`src/rtl/cpu_pkg.sv`:
```
// Shared types and constants for the ID/EX operand stage.
package cpu_pkg;

  localparam int unsigned XLEN       = 64;
  localparam int unsigned REG_AW     = 5;
  localparam int unsigned CTRL_W_DEF = 16;

  localparam logic [REG_AW-1:0] XZR = 5'd31;

  typedef enum logic [1:0] {
    FWD_NONE  = 2'd0,
    FWD_EXMEM = 2'd1,
    FWD_MEMWB = 2'd2
  } fwd_sel_e;

  // Last instruction handed to EX, kept for MEM/WB forwarding tags.
  typedef struct packed {
    logic              valid;
    logic [REG_AW-1:0] rd;
    logic              reg_write;
  } hist_t;

  // A producer feeds a source only when it really writes that register; XZR never forwards.
  function automatic logic prod_match(input logic              valid,
                                      input logic              reg_write,
                                      input logic [REG_AW-1:0] rd,
                                      input logic [REG_AW-1:0] rs);
    return valid && reg_write && (rd == rs) && (rs != XZR);
  endfunction

endpackage

```
`src/rtl/operand_fwd_mux.sv`:
```
// Per-operand priority select: output register > history > MEM port > WB port > regfile.
// WB_BYPASS_EN: when defined, a WB match bypasses wb data instead of stalling.
module operand_fwd_mux
  import cpu_pkg::*;
(
  input  logic [REG_AW-1:0] i_rs,
  input  logic [XLEN-1:0]   i_rf_data,
  input  logic              i_a_valid,
  input  logic [REG_AW-1:0] i_a_rd,
  input  logic              i_a_reg_write,
  input  logic              i_a_mem_read,
  input  logic              i_b_valid,
  input  logic [REG_AW-1:0] i_b_rd,
  input  logic              i_b_reg_write,
  input  logic              i_c_valid,
  input  logic [REG_AW-1:0] i_c_rd,
  input  logic [XLEN-1:0]   i_c_data,
  input  logic              i_d_valid,
  input  logic [REG_AW-1:0] i_d_rd,
`ifdef WB_BYPASS_EN
  input  logic [XLEN-1:0]   i_d_data,
`endif
  output logic [XLEN-1:0]   o_op,
  output fwd_sel_e          o_tag,
  output logic              o_hazard
);

  always_comb begin
    o_op     = i_rf_data;
    o_tag    = FWD_NONE;
    o_hazard = 1'b0;
    if (i_rs == XZR) begin
      o_op = '0;
    end else if (prod_match(i_a_valid, i_a_reg_write, i_a_rd, i_rs)) begin
      // A load in the output register has no data yet: hold decode for one bubble.
      if (i_a_mem_read) begin
        o_hazard = 1'b1;
      end else begin
        o_tag = FWD_EXMEM;
      end
    end else if (prod_match(i_b_valid, i_b_reg_write, i_b_rd, i_rs)) begin
      o_tag = FWD_MEMWB;
    end else if (prod_match(i_c_valid, 1'b1, i_c_rd, i_rs)) begin
      o_op = i_c_data;
    end else if (prod_match(i_d_valid, 1'b1, i_d_rd, i_rs)) begin
`ifdef WB_BYPASS_EN
      o_op = i_d_data;
`else
      o_hazard = 1'b1;
`endif
    end
  end

endmodule

```
`src/rtl/id_ex_operand_stage.sv`:
```
// ID/EX operand stage: resolves source operands and forwarding tags, registers them toward EX.
// WB_BYPASS_EN: when defined, same-edge WB writes are bypassed; otherwise they cost one stall.
module id_ex_operand_stage
  import cpu_pkg::*;
#(
  parameter int unsigned CTRL_W = CTRL_W_DEF
) (
  input  logic              clk,
  input  logic              rst_n,
  input  logic              flush,
  input  logic              in_valid,
  output logic              in_ready,
  input  logic [REG_AW-1:0] in_rs1,
  input  logic [REG_AW-1:0] in_rs2,
  input  logic [REG_AW-1:0] in_rd,
  input  logic              in_reg_write,
  input  logic              in_mem_read,
  input  logic [CTRL_W-1:0] in_ctrl,
  input  logic [XLEN-1:0]   rf_data1,
  input  logic [XLEN-1:0]   rf_data2,
  input  logic              mem_fwd_valid,
  input  logic [REG_AW-1:0] mem_fwd_rd,
  input  logic [XLEN-1:0]   mem_fwd_data,
  input  logic              wb_valid,
  input  logic [REG_AW-1:0] wb_rd,
  input  logic [XLEN-1:0]   wb_data,
  output logic              out_valid,
  input  logic              out_ready,
  output logic [XLEN-1:0]   out_op1,
  output logic [XLEN-1:0]   out_op2,
  output fwd_sel_e          out_fwd1,
  output fwd_sel_e          out_fwd2,
  output logic [REG_AW-1:0] out_rd,
  output logic              out_reg_write,
  output logic              out_mem_read,
  output logic [CTRL_W-1:0] out_ctrl
);

  logic              r_valid;
  logic [XLEN-1:0]   r_op1;
  logic [XLEN-1:0]   r_op2;
  fwd_sel_e          r_fwd1;
  fwd_sel_e          r_fwd2;
  logic [REG_AW-1:0] r_rd;
  logic              r_reg_write;
  logic              r_mem_read;
  logic [CTRL_W-1:0] r_ctrl;
  hist_t             r_hist;

  logic [XLEN-1:0]   w_op1;
  logic [XLEN-1:0]   w_op2;
  fwd_sel_e          w_tag1;
  fwd_sel_e          w_tag2;
  logic              w_hz1;
  logic              w_hz2;
  logic              w_hazard;
  logic              w_in_ready;
  logic              w_accept;

`ifndef WB_BYPASS_EN
  logic              w_unused_wb;
  assign w_unused_wb = ^wb_data;
`endif

  operand_fwd_mux u_fwd1 (
    .i_rs          (in_rs1),
    .i_rf_data     (rf_data1),
    .i_a_valid     (r_valid),
    .i_a_rd        (r_rd),
    .i_a_reg_write (r_reg_write),
    .i_a_mem_read  (r_mem_read),
    .i_b_valid     (r_hist.valid),
    .i_b_rd        (r_hist.rd),
    .i_b_reg_write (r_hist.reg_write),
    .i_c_valid     (mem_fwd_valid),
    .i_c_rd        (mem_fwd_rd),
    .i_c_data      (mem_fwd_data),
    .i_d_valid     (wb_valid),
    .i_d_rd        (wb_rd),
`ifdef WB_BYPASS_EN
    .i_d_data      (wb_data),
`endif
    .o_op          (w_op1),
    .o_tag         (w_tag1),
    .o_hazard      (w_hz1)
  );

  operand_fwd_mux u_fwd2 (
    .i_rs          (in_rs2),
    .i_rf_data     (rf_data2),
    .i_a_valid     (r_valid),
    .i_a_rd        (r_rd),
    .i_a_reg_write (r_reg_write),
    .i_a_mem_read  (r_mem_read),
    .i_b_valid     (r_hist.valid),
    .i_b_rd        (r_hist.rd),
    .i_b_reg_write (r_hist.reg_write),
    .i_c_valid     (mem_fwd_valid),
    .i_c_rd        (mem_fwd_rd),
    .i_c_data      (mem_fwd_data),
    .i_d_valid     (wb_valid),
    .i_d_rd        (wb_rd),
`ifdef WB_BYPASS_EN
    .i_d_data      (wb_data),
`endif
    .o_op          (w_op2),
    .o_tag         (w_tag2),
    .o_hazard      (w_hz2)
  );

  assign w_hazard   = w_hz1 | w_hz2;
  assign w_in_ready = (!r_valid || out_ready) && !w_hazard;
  assign w_accept   = in_valid && w_in_ready && !flush;

  // Output register: bubble on fire without accept, hold while EX back-pressures.
  always_ff @(posedge clk or negedge rst_n) begin
    if (!rst_n) begin
      r_valid     <= 1'b0;
      r_op1       <= '0;
      r_op2       <= '0;
      r_fwd1      <= FWD_NONE;
      r_fwd2      <= FWD_NONE;
      r_rd        <= '0;
      r_reg_write <= 1'b0;
      r_mem_read  <= 1'b0;
      r_ctrl      <= '0;
    end else begin
      if (flush) begin
        r_valid <= 1'b0;
      end else if (w_accept) begin
        r_valid <= 1'b1;
      end else if (out_ready) begin
        r_valid <= 1'b0;
      end
      if (w_accept) begin
        r_op1       <= w_op1;
        r_op2       <= w_op2;
        r_fwd1      <= w_tag1;
        r_fwd2      <= w_tag2;
        r_rd        <= in_rd;
        r_reg_write <= in_reg_write;
        r_mem_read  <= in_mem_read;
        r_ctrl      <= in_ctrl;
      end
    end
  end

  // History follows the output register whenever EX advances.
  always_ff @(posedge clk or negedge rst_n) begin
    if (!rst_n) begin
      r_hist <= '0;
    end else if (out_ready) begin
      r_hist.valid     <= r_valid;
      r_hist.rd        <= r_rd;
      r_hist.reg_write <= r_reg_write;
    end
  end

  assign in_ready      = w_in_ready;
  assign out_valid     = r_valid;
  assign out_op1       = r_op1;
  assign out_op2       = r_op2;
  assign out_fwd1      = r_fwd1;
  assign out_fwd2      = r_fwd2;
  assign out_rd        = r_rd;
  assign out_reg_write = r_reg_write;
  assign out_mem_read  = r_mem_read;
  assign out_ctrl      = r_ctrl;

endmodule

```
`config.mk`:
```
export PLATFORM = asap7
export DESIGN_NAME = id_ex_operand_stage
export DESIGN_NICKNAME = d
export VERILOG_FILES = /design/src/rtl/cpu_pkg.sv /design/src/rtl/operand_fwd_mux.sv /design/src/rtl/id_ex_operand_stage.sv
export SDC_FILE = /design/constraint.sdc
export NUM_CORES = 1
export LEC_CHECK = 0
export ABC_CLOCK_PERIOD_IN_PS = 555
export BUFFER_PORTS_ARGS = -buffer_cell BUFx2_ASAP7_75t_R
export CORE_ASPECT_RATIO = 1.75
export CORE_MARGIN = 2.5
export CORE_UTILIZATION = 30
export CORNER = BC
export DETAILED_ROUTE_END_ITERATION = 8
export SLEW_MARGIN = 20
export SYNTH_ARGS = -nofsm -noshare
export SYNTH_HDL_FRONTEND = slang
export SYNTH_SLANG_ARGS = --single-unit
```
`constraint.sdc`:
```
# times in ps, capacitances in fF
create_clock -name clk -period 555 [get_ports clk]
set_input_delay 0 -clock clk [delete_from_list [all_inputs] [get_ports clk]]
set_output_delay 0 -clock clk [all_outputs]
set_load 10 [all_outputs]
```
# --- After elaboration in Yosys (flattened, before gate mapping) ---
# Index checks and enable logic that the tools add are counted.
op_classes:
  n_mux: 29
  n_eq_ne: 12
  n_reduce_logical: 26
  bitwise: 1
ops:
  columns: ["cell", "n"]
  rows:
  - ["$mux W64", 8]
  - ["$eq A5 B5 Y1", 8]
  - ["$logic_and A1 B1 Y1", 21]
  - ["$mux W1", 15]
  - ["$mux W2", 6]
  - ["$eq A5 B5 Y1 const B", 2]
  - ["$ne A5 B5 Y1 const B", 2]
  - ["$logic_not A1 Y1", 3]
  - ["$reduce_bool A3 Y1", 1]
  - ["$logic_or A1 B1 Y1", 1]
  - ["$or A1 B1 Y1", 1]
word_totals:
  input_bits: 306
  wordCells: 80
  reg_bits: 163
  out_inout_bits: 157

# --- Logic depth before layout (Yosys ltp) ---
# Gate-level depths: netlist of run 1.
depth:
  word_depth: 15
  mapped_depth: 9
  mapped_depth_nobuf: 6

# --- Cells and area by module ---
# From an unflattened synthesis of run 1, not the netlist that was laid out.
hier_totals:
  hier_cells: 1283
  area_unflattened_um2: 165.468
modules_own_cells:
  columns: ["mod", "seq_area_each_um2", "cells_each", "n_inst", "area_each_um2"]
  rows:
  - ["id_ex_operand_stage", 61.790, 747, 1, 112.543]
  - ["operand_fwd_mux", 0.000, 268, 2, 26.463]

# --- Worst setup path after synthesis of run 1 ---
# Ideal clock, no wire load.
synth_timing:
  path_kind: "reg-to-output"
  start: "reg r_rd[1] (netlist: out_rd[1])"
  end: "out in_ready"
  stages_incl_launch_ff: 10
  arrival_time_ps: 272.3
  slack_ps: 282.7
  required_time_ps: 555.0
  path_buffers: 3
  path_cell_list: "DFFASRHQNx1 XNOR2x2 OR5x1 OR4x1 BUFx3 AND4x2 BUFx2 BUFx2 OR4x1 INVx1"
synth_between:
  elab_chain_cells: 8
  word_cells_on_any_way: 13
  classes_between: "eq/ne (2); mux (4); bitwise (1); reduce/logical (6)"
synth_lines:
  columns: ["element", "line_no", "text"]
  rows:
  - ["from (decl)", "id_ex_operand_stage.sv:44", "logic [REG_AW-1:0] r_rd;"]
  - ["from (signal assigned)", "id_ex_operand_stage.sv:140", "r_rd <= in_rd;"]
  - ["$eq A5 B5 Y1", "cpu_pkg.sv:28", "return valid && reg_write && (rd == rs) && (rs != XZR);"]
  - ["$logic_and A1 B1 Y1 (2 in series)", "cpu_pkg.sv:28", null]
  - ["$mux W1", "operand_fwd_mux.sv:34", "end else if (prod_match(i_a_valid, i_a_reg_write, i_a_rd, i_rs)) begin"]
  - ["$mux W1", "operand_fwd_mux.sv:32", "if (i_rs == XZR) begin"]
  - ["$or A1 B1 Y1 *", "id_ex_operand_stage.sv:111", "assign w_hazard = w_hz1 | w_hz2;"]
  - ["$logic_not A1 Y1 *", "id_ex_operand_stage.sv:112", "assign w_in_ready = (!r_valid || out_ready) && !w_hazard;"]
  - ["$logic_and A1 B1 Y1 *", "id_ex_operand_stage.sv:112", null]
  - ["to (decl)", "id_ex_operand_stage.sv:12", "output logic in_ready,"]
# Mark *: on every way between the ends. The rest lies on a longest branch, timed or not.

# --- Final worst setup path of run 1 ---
layout_timing:
  start: "reg r_hist[2] (netlist bit)"
  end: "reg r_op2[38] (netlist: out_op2[38])"
layout_between:
  elab_chain_cells: 11
  word_cells_on_any_way: 20
  classes_between: "eq/ne (2); mux (9); bitwise (1); reduce/logical (8)"
layout_lines:
  columns: ["element", "line_no", "text"]
  rows:
  - ["from (decl)", "id_ex_operand_stage.sv:48", "hist_t r_hist;"]
  - ["$eq A5 B5 Y1", "cpu_pkg.sv:28", null]
  - ["$logic_and A1 B1 Y1 (2 in series)", "cpu_pkg.sv:28", null]
  - ["$mux W1", "operand_fwd_mux.sv:41", "end else if (prod_match(i_b_valid, i_b_reg_write, i_b_rd, i_rs)) begin"]
  - ["$mux W1", "operand_fwd_mux.sv:34", null]
  - ["$mux W1", "operand_fwd_mux.sv:32", null]
  - ["$or A1 B1 Y1", "id_ex_operand_stage.sv:111", null]
  - ["$logic_not A1 Y1", "id_ex_operand_stage.sv:112", null]
  - ["$logic_and A1 B1 Y1", "id_ex_operand_stage.sv:112", null]
  - ["$logic_and A1 B1 Y1 (2 in series)", "id_ex_operand_stage.sv:113", "assign w_accept = in_valid && w_in_ready && !flush;"]
  - ["to (signal assigned)", "id_ex_operand_stage.sv:137", "r_op2 <= w_op2;"]
  - ["to (decl)", "id_ex_operand_stage.sv:41", "logic [XLEN-1:0] r_op2;"]
# Several ways; a longest one is shown, not always the timed one.
# A chain may end at the register's enable or synchronous reset.

==> results_dict.tcl, run 1 <==
set metrics [dict create \
    grt_pass1_vias 12960 \
    rsz0062_at_grt "false" \
    drive_above_1_share_pct 58.18 \
    nNetsFinal 2543 \
    status "finished, violations left" \
    synth.avg_cell_area_um2 0.1477 \
    syn_to_final_growth_pct 71.62 \
    viasPerCell 6.439 \
    synth_cell_type_count 31 \
    synth_cells 957 \
    grt-ovfl-total 0 \
    io_pins 463 \
    max_cap_viol_count 0 \
    path_clk_slew_ps 13 \
    worst_pin_slew_ps 224.4 \
    clock_path_buffers 2 \
    slew_headroom_pct 29.87 \
    peakVddDrop_mv 5.071 \
    port_buffers 398 \
    grt_max_degree 73 \
    drcViolationCount 0 \
    power_density_nw_per_um2 8157 \
    holdBufCountCts 344 \
    gp_congestion 0.5866 \
    ys_seq_area_share_pct 43.71 \
    cts_tree "done" \
    wire_per_inst_um 2.477 \
    cts_max_level 4 \
    postLayoutCellArea_um2 242.6 \
    chipWidth_um 21.41 \
    fin_worst_skew_ps 7.940 \
    initial_core_util_pct 30.48 \
    postPlaceCellArea_um2 179.3 \
    hold_ws_ps -14.86 \
    cts-resized-gates 0 \
    p_leak_nw 121.1 \
    layout_commonest_cell "BUFx2" \
    fmax_ghz 2.369 \
    endpoint_kind "flop" \
    dr.pass1.iters 4 \
    m3_length_um 2948 \
    post-route-period-util_pct 76.06 \
    timing.final.setup_violations 0 \
    rows 105 \
    grt_pass1_wl_um 8000 \
    yosys_warnings 1 \
    root_buffer "BUFx8" \
    critPathMaxFanout 30 \
    cts_setup_buffers 0 \
    hp-class "input port to flop" \
    finalCriticalPeriod_ps 422.1 \
    postRouteAntennaNets 0 \
    final_cell_mix "BUFx2 (1152), INVx1 (169), DFFASRHQNx1 (163), TIEHIx1 (163), AOI21x1 (130)" \
    arrival_ps 467 \
    clock-sinks 163 \
    path_class "flop to flop" \
    grt_usage_pct 9.032 \
    fp.dieH_um 33.72 \
    core-area_um2 463.9 \
    vias 15840 \
    fp.dieArea_um2 721.8 \
    drt_wl_total_um 6093 \
    cp-start-kind "flop" \
    synth_ff_type "DFFASRHQNx1" \
    diodes 0 \
    drtIter0Drc 321 \
    m2_length_um 1859 \
    cts_made_buffers 17 \
    finalHoldViolations 32 \
    dp_hpwl_um 4076 \
    synthArstFlopShare_pct 100.0 \
    finalSetupTns_ps 0 \
    critPathRequiredTime_ps 599 \
    dr_wl_m4_um 894 \
    netlist_area_um2 141.4 \
    violations "negative hold slack" \
    synth_seq_cells 163 \
    maxSlewViolCount 0 \
    insertion_delay_ps 64 \
]
through the flow:
step / cells / power (W) / hold WS, ps / setup WS [ps] / utilization (%)
after floorplan: 1119 / 0.001069 / -16.90 / 282.7 / -
after global placement: 1672 / 0.001262 / 16.12 / 159.1 / 38.65
after detailed placement: 1672 / 0.001265 / 16.19 / 157.6 / 38.65
after CTS: 2048 / 0.001897 / -51.11 / 137.8 / 45.77
after global routing: 2460 / 0.002032 / -16.59 / 122.9 / 52.30
final: 2460 / 0.001979 / -14.86 / 132.9 / 52.30
layout make-up:
type / count / area (um^2)
fillers: 2185 / 221.3
repair buffers: 1189 / 88.03
multi-input cells: 534 / 64.18
flip-flops and latches: 163 / 61.79
inverters: 169 / 7.392
tie cells: 163 / 7.130
well taps: 210 / 6.124
clock buffers: 19 / 5.715
clock inverters: 13 / 2.245
worst paths after layout:
kind	cells after the start	slack, ps	startpoint	endpoint
setup / recovery	10	133	r_hist[2]	out_op2[38]
hold / removal	6	-15	mem_fwd_data[40]	out_op1[40]
setup reg to reg	10	133	r_hist[2]	out_op2[38]
hold reg to reg	2	49	out_ctrl[5]	out_ctrl[5]
max in group asynchronous	5	488	rst_n	out_op2[44]
min in group asynchronous	5	-4	rst_n	out_fwd1[1]
worst max-delay path: stages, from the launching register on:
cell and delay (ps):
DFFASRHQNx1 50, XNOR2x2 29, OR5x1 32, OR4x2 31
BUFx3 24, AND4x2 26, BUFx3 29, OR5x2 73
BUFx3 42, OAI22x1 19, BUFx2 17
power breakdown:
part / total (W) / switching [W] / internal, W / leakage, nW
clock: 0.000542 / 0.000227 / 0.000315 / 6.88
sequential: 0.000552 / 0.0000696 / 0.000483 / 18.9
combinational: 0.000884 / 0.000533 / 0.000351 / 95.3
total: 0.00198 / 0.000830 / 0.00115 / 121
kinds of logic (layout without fill, tap and decap cells):
family | count (synthesis) | count (layout) | share of synthesized area (%)
compound gates | 298 | 298 | 27.02
buf+inv | 259 | 1390 | 11.22
simple gates | 197 | 197 | 13.59
flops | 163 | 163 | 43.71
xor+xnor | 39 | 39 | 4.425
other cells | 1 | 163 | 0.03094
registers in the layout, indices dropped and copies added, names as in the netlist:
name and flops:
r_hist 7, out_op2 64, out_fwd2 2, out_valid 1, out_ctrl 16, out_mem_read 1
out_op1 64, out_reg_write 1, out_fwd1 2, out_rd 5
synthesized netlist by cell type (all sizes together) (2+ instances only):
master / n / share of area [%]
INV: 169 / 5.2
DFFASRHQN: 163 / 44
AOI21: 130 / 11
OAI22: 128 / 13
BUF: 90 / 6.0
AND4: 67 / 4.8
AND3: 64 / 4.0
OA21: 33 / 2.4
OR4: 30 / 2.2
XNOR2: 29 / 3.3
NAND2: 11 / 0.68
XOR2: 10 / 1.1
OR5: 7 / 0.58
NOR2: 4 / 0.25
OR3: 4 / 0.25
AND2: 3 / 0.19
NOR3: 3 / 0.34
AND5: 2 / 0.17
AO21: 2 / 0.12
AOI211: 2 / 0.25
metal layers:
metal,global-route usage (%),vias to the layer above,share of wire [%]
M7,0,-,0
M3,17.71,1407,48
M6,0,2,0
M4,5.478,284,15
M2,16.86,8405,31
M5,4.369,2,6.4
M1,-,5740,-
Power figures use the tool's default switching activity.
==> inputs of run 2 (changes only) <==
--- a/config.mk
+++ b/config.mk
@@ -5,7 +5,7 @@
 export SDC_FILE = /design/constraint.sdc
 export NUM_CORES = 1
 export LEC_CHECK = 0
-export ABC_CLOCK_PERIOD_IN_PS = 555
+export ABC_CLOCK_PERIOD_IN_PS = 380
 export BUFFER_PORTS_ARGS = -buffer_cell BUFx2_ASAP7_75t_R
 export CORE_ASPECT_RATIO = 1.75
 export CORE_MARGIN = 2.5
==> constraint.sdc (replaced) <==
# times in ps, capacitances in fF
create_clock -name clk -period 380 [get_ports clk]
set_input_delay 0 -clock clk [delete_from_list [all_inputs] [get_ports clk]]
set_output_delay 0 -clock clk [all_outputs]
set_load 10 [all_outputs]
==> run 2 against run 1 <==
Net effect: fmax is 9.0% higher; the flow finishes with violations (negative hold slack, negative setup slack); die area did not move; sequential power increased by 46%.
==> results_dict.tcl, run 2 (synthesis gave the netlist of run 1 again) <==
set metrics [dict create \
    status "finished, violations left" \
    violations "negative hold slack, negative setup slack" \
    cts_setup_buffers 0 \
    multiInputGateArea_um2 64.18 \
    path_cells "XNOR2x2, OR5x1, OA22x2, BUFx6f, BUFx16f, NAND2x2, BUFx6f, AOI21x1, BUFx2, BUFx2, OAI22x1, BUFx2" \
    rows 105 \
    grt_usage_pct 8.925 \
    grt-ovfl-total 0 \
    drtIter0Drc 281 \
    place_inst 1678 \
    path_clk_slew_ps 14 \
    chipWidth_um 21.41 \
    root_buffer "BUFx8" \
    core-area_um2 463.9 \
    slew_headroom_pct 43.21 \
    p_leak_nw 122.6 \
    p_total_w 0.002882 \
    layout_commonest_cell "BUFx2" \
    hold_ws_ps -10.97 \
    syn_to_final_growth_pct 71.77 \
    critPathRequiredTime_ps 424 \
    p_sw_share_pct 40.58 \
    io_pins 463 \
    fin_worst_skew_ps 6.988 \
    cts_tree "done" \
    m3_length_um 2968 \
    viasPerCell 6.401 \
    finalHoldViolations 12 \
    gp_congestion 0.5812 \
    register_area_um2 61.79 \
    nNetsFinal 2551 \
    max_cap_viol_count 0 \
    pwr-share-seq_pct 28.0 \
    dr_wl_m4_um 909 \
    hold_start "mem_fwd_data[29]" \
    r2r_start "out_rd[1]" \
    drt_wl_total_um 6003 \
    fmax_ghz 2.582 \
    port_buffers 398 \
    grt_pass1_vias 12940 \
    cpMaxStageDelayCell "DFFASRHQNx1" \
    postPlaceCellArea_um2 180.3 \
    hp-class "input port to flop" \
    cts_made_buffers 17 \
    final.setup.worst_slack_ps -7.371 \
    diodes 0 \
    dp_hpwl_um 4104 \
    cp-start-kind "flop" \
    path_class "flop to flop" \
    drcViolationCount 0 \
    dp_slack_ps 52.90 \
    endpoint_kind "flop" \
    finalCriticalPeriod_ps 387.4 \
    initial_core_util_pct 30.48 \
    peakVddDrop_mv 6.228 \
    grt_max_degree 74 \
    drive_above_1_share_pct 58.29 \
    hold_path_depth 6 \
    m2_length_um 1803 \
    arrival_ps 432 \
    worst_pin_slew_ps 181.7 \
    slowest_delay_ps 58 \
    p_clk_share_pct 27.2 \
    final_cells 2466 \
    nFillCells 2156 \
    crit_path_start "out_rd[1]" \
    clock-sinks 163 \
    dr.pass1.iters 4 \
    critPathMaxFanout 57 \
    power_density_nw_per_um2 11870 \
    postLayoutCellArea_um2 242.8 \
    wire_per_inst_um 2.434 \
    utilization_pct 52.35 \
    cts-resized-gates 0 \
    maxSlewViolCount 0 \
    p_int_w 0.001712 \
    timing.final.setup_violations 17 \
    insertion_delay_ps 63 \
    clock_path_buffers 2 \
    final_cell_mix "BUFx2 (1157), INVx1 (169), DFFASRHQNx1 (163), TIEHIx1 (163), AOI21x1 (130)" \
    cpMostUsedCell "BUFx2" \
    fp.dieH_um 33.72 \
    fp.dieArea_um2 721.8 \
    p_switching_w 0.001170 \
    comb_power_share_pct 44.8 \
    post-route-period-util_pct 101.9 \
    vias 15790 \
    cts_max_level 4 \
    reg2reg_depth 12 \
    postRouteAntennaNets 0 \
    grt_pass1_wl_um 7957 \
]
[run 2: through the flow]
step	hold WS, ps	setup TNS [ps]
after global routing	-13.84	-199.6
after floorplan	-16.90	0
after CTS	-49.80	0
after global placement	16.03	0
final	-10.97	-62.93
after detailed placement	16.34	0
[run 2: worst paths after layout]
| kind | slack (ps) | end |
|---|---|---|
| max in group asynchronous | 301 | out_op1[11] |
| worst max-delay path | -7 | out_op1[39] |
| worst min-delay path | -11 | out_op2[29] |
| min in group asynchronous | 10 | out_mem_read |
| worst max register to register | -7 | out_op1[39] |
| worst min register to register | 50 | out_ctrl[9] |
[run 2: power by group through the flow]
stage                     registers [W]  logic [W]  clock network (W)
after floorplan                0.000801   0.000761                  0
after CTS                      0.000806    0.00116           0.000794
after detailed placement       0.000816    0.00103                  0
after global placement         0.000814    0.00103                  0
after global routing           0.000814    0.00133           0.000810
final                          0.000807    0.00129           0.000783
[run 2: layer usage]
metal | share of wire [%] | global-route usage [%] | vias up
M7 | 0.017 | 0 | -
M6 | 0 | 0 | 2
M5 | 5.3 | 4.127 | 2
M4 | 15 | 5.323 | 238
M3 | 49 | 17.73 | 1341
M2 | 30 | 16.63 | 8448
M1 | - | - | 5754
[run 2: worst max-delay path, delay by kind of cell, from the launching register on]
family | cells | cell delay [ps]
and+or+nand+nor | 2 | 78
AOI/OAI and AO/OA | 3 | 41
xor gates and xnor gates | 1 | 31
DFF | 1 | 58
buffers and inverters | 6 | 108
[run 2: cell type report]
class | count | area share (%)
inverters | 169 | 3.044
well taps | 210 | 2.522
clock inverters | 6 | 0.2162
tie cells | 163 | 2.936
multi-input cells | 534 | 26.43
clock buffers | 24 | 2.660
flip-flops and latches | 163 | 25.45
repair buffers | 1197 | 36.75
[run 2: timing repair]
item	CTS	global route
hold buffers	344	413
endpoints found under the hold margin	227	227
setup endpoints to repair	0	2
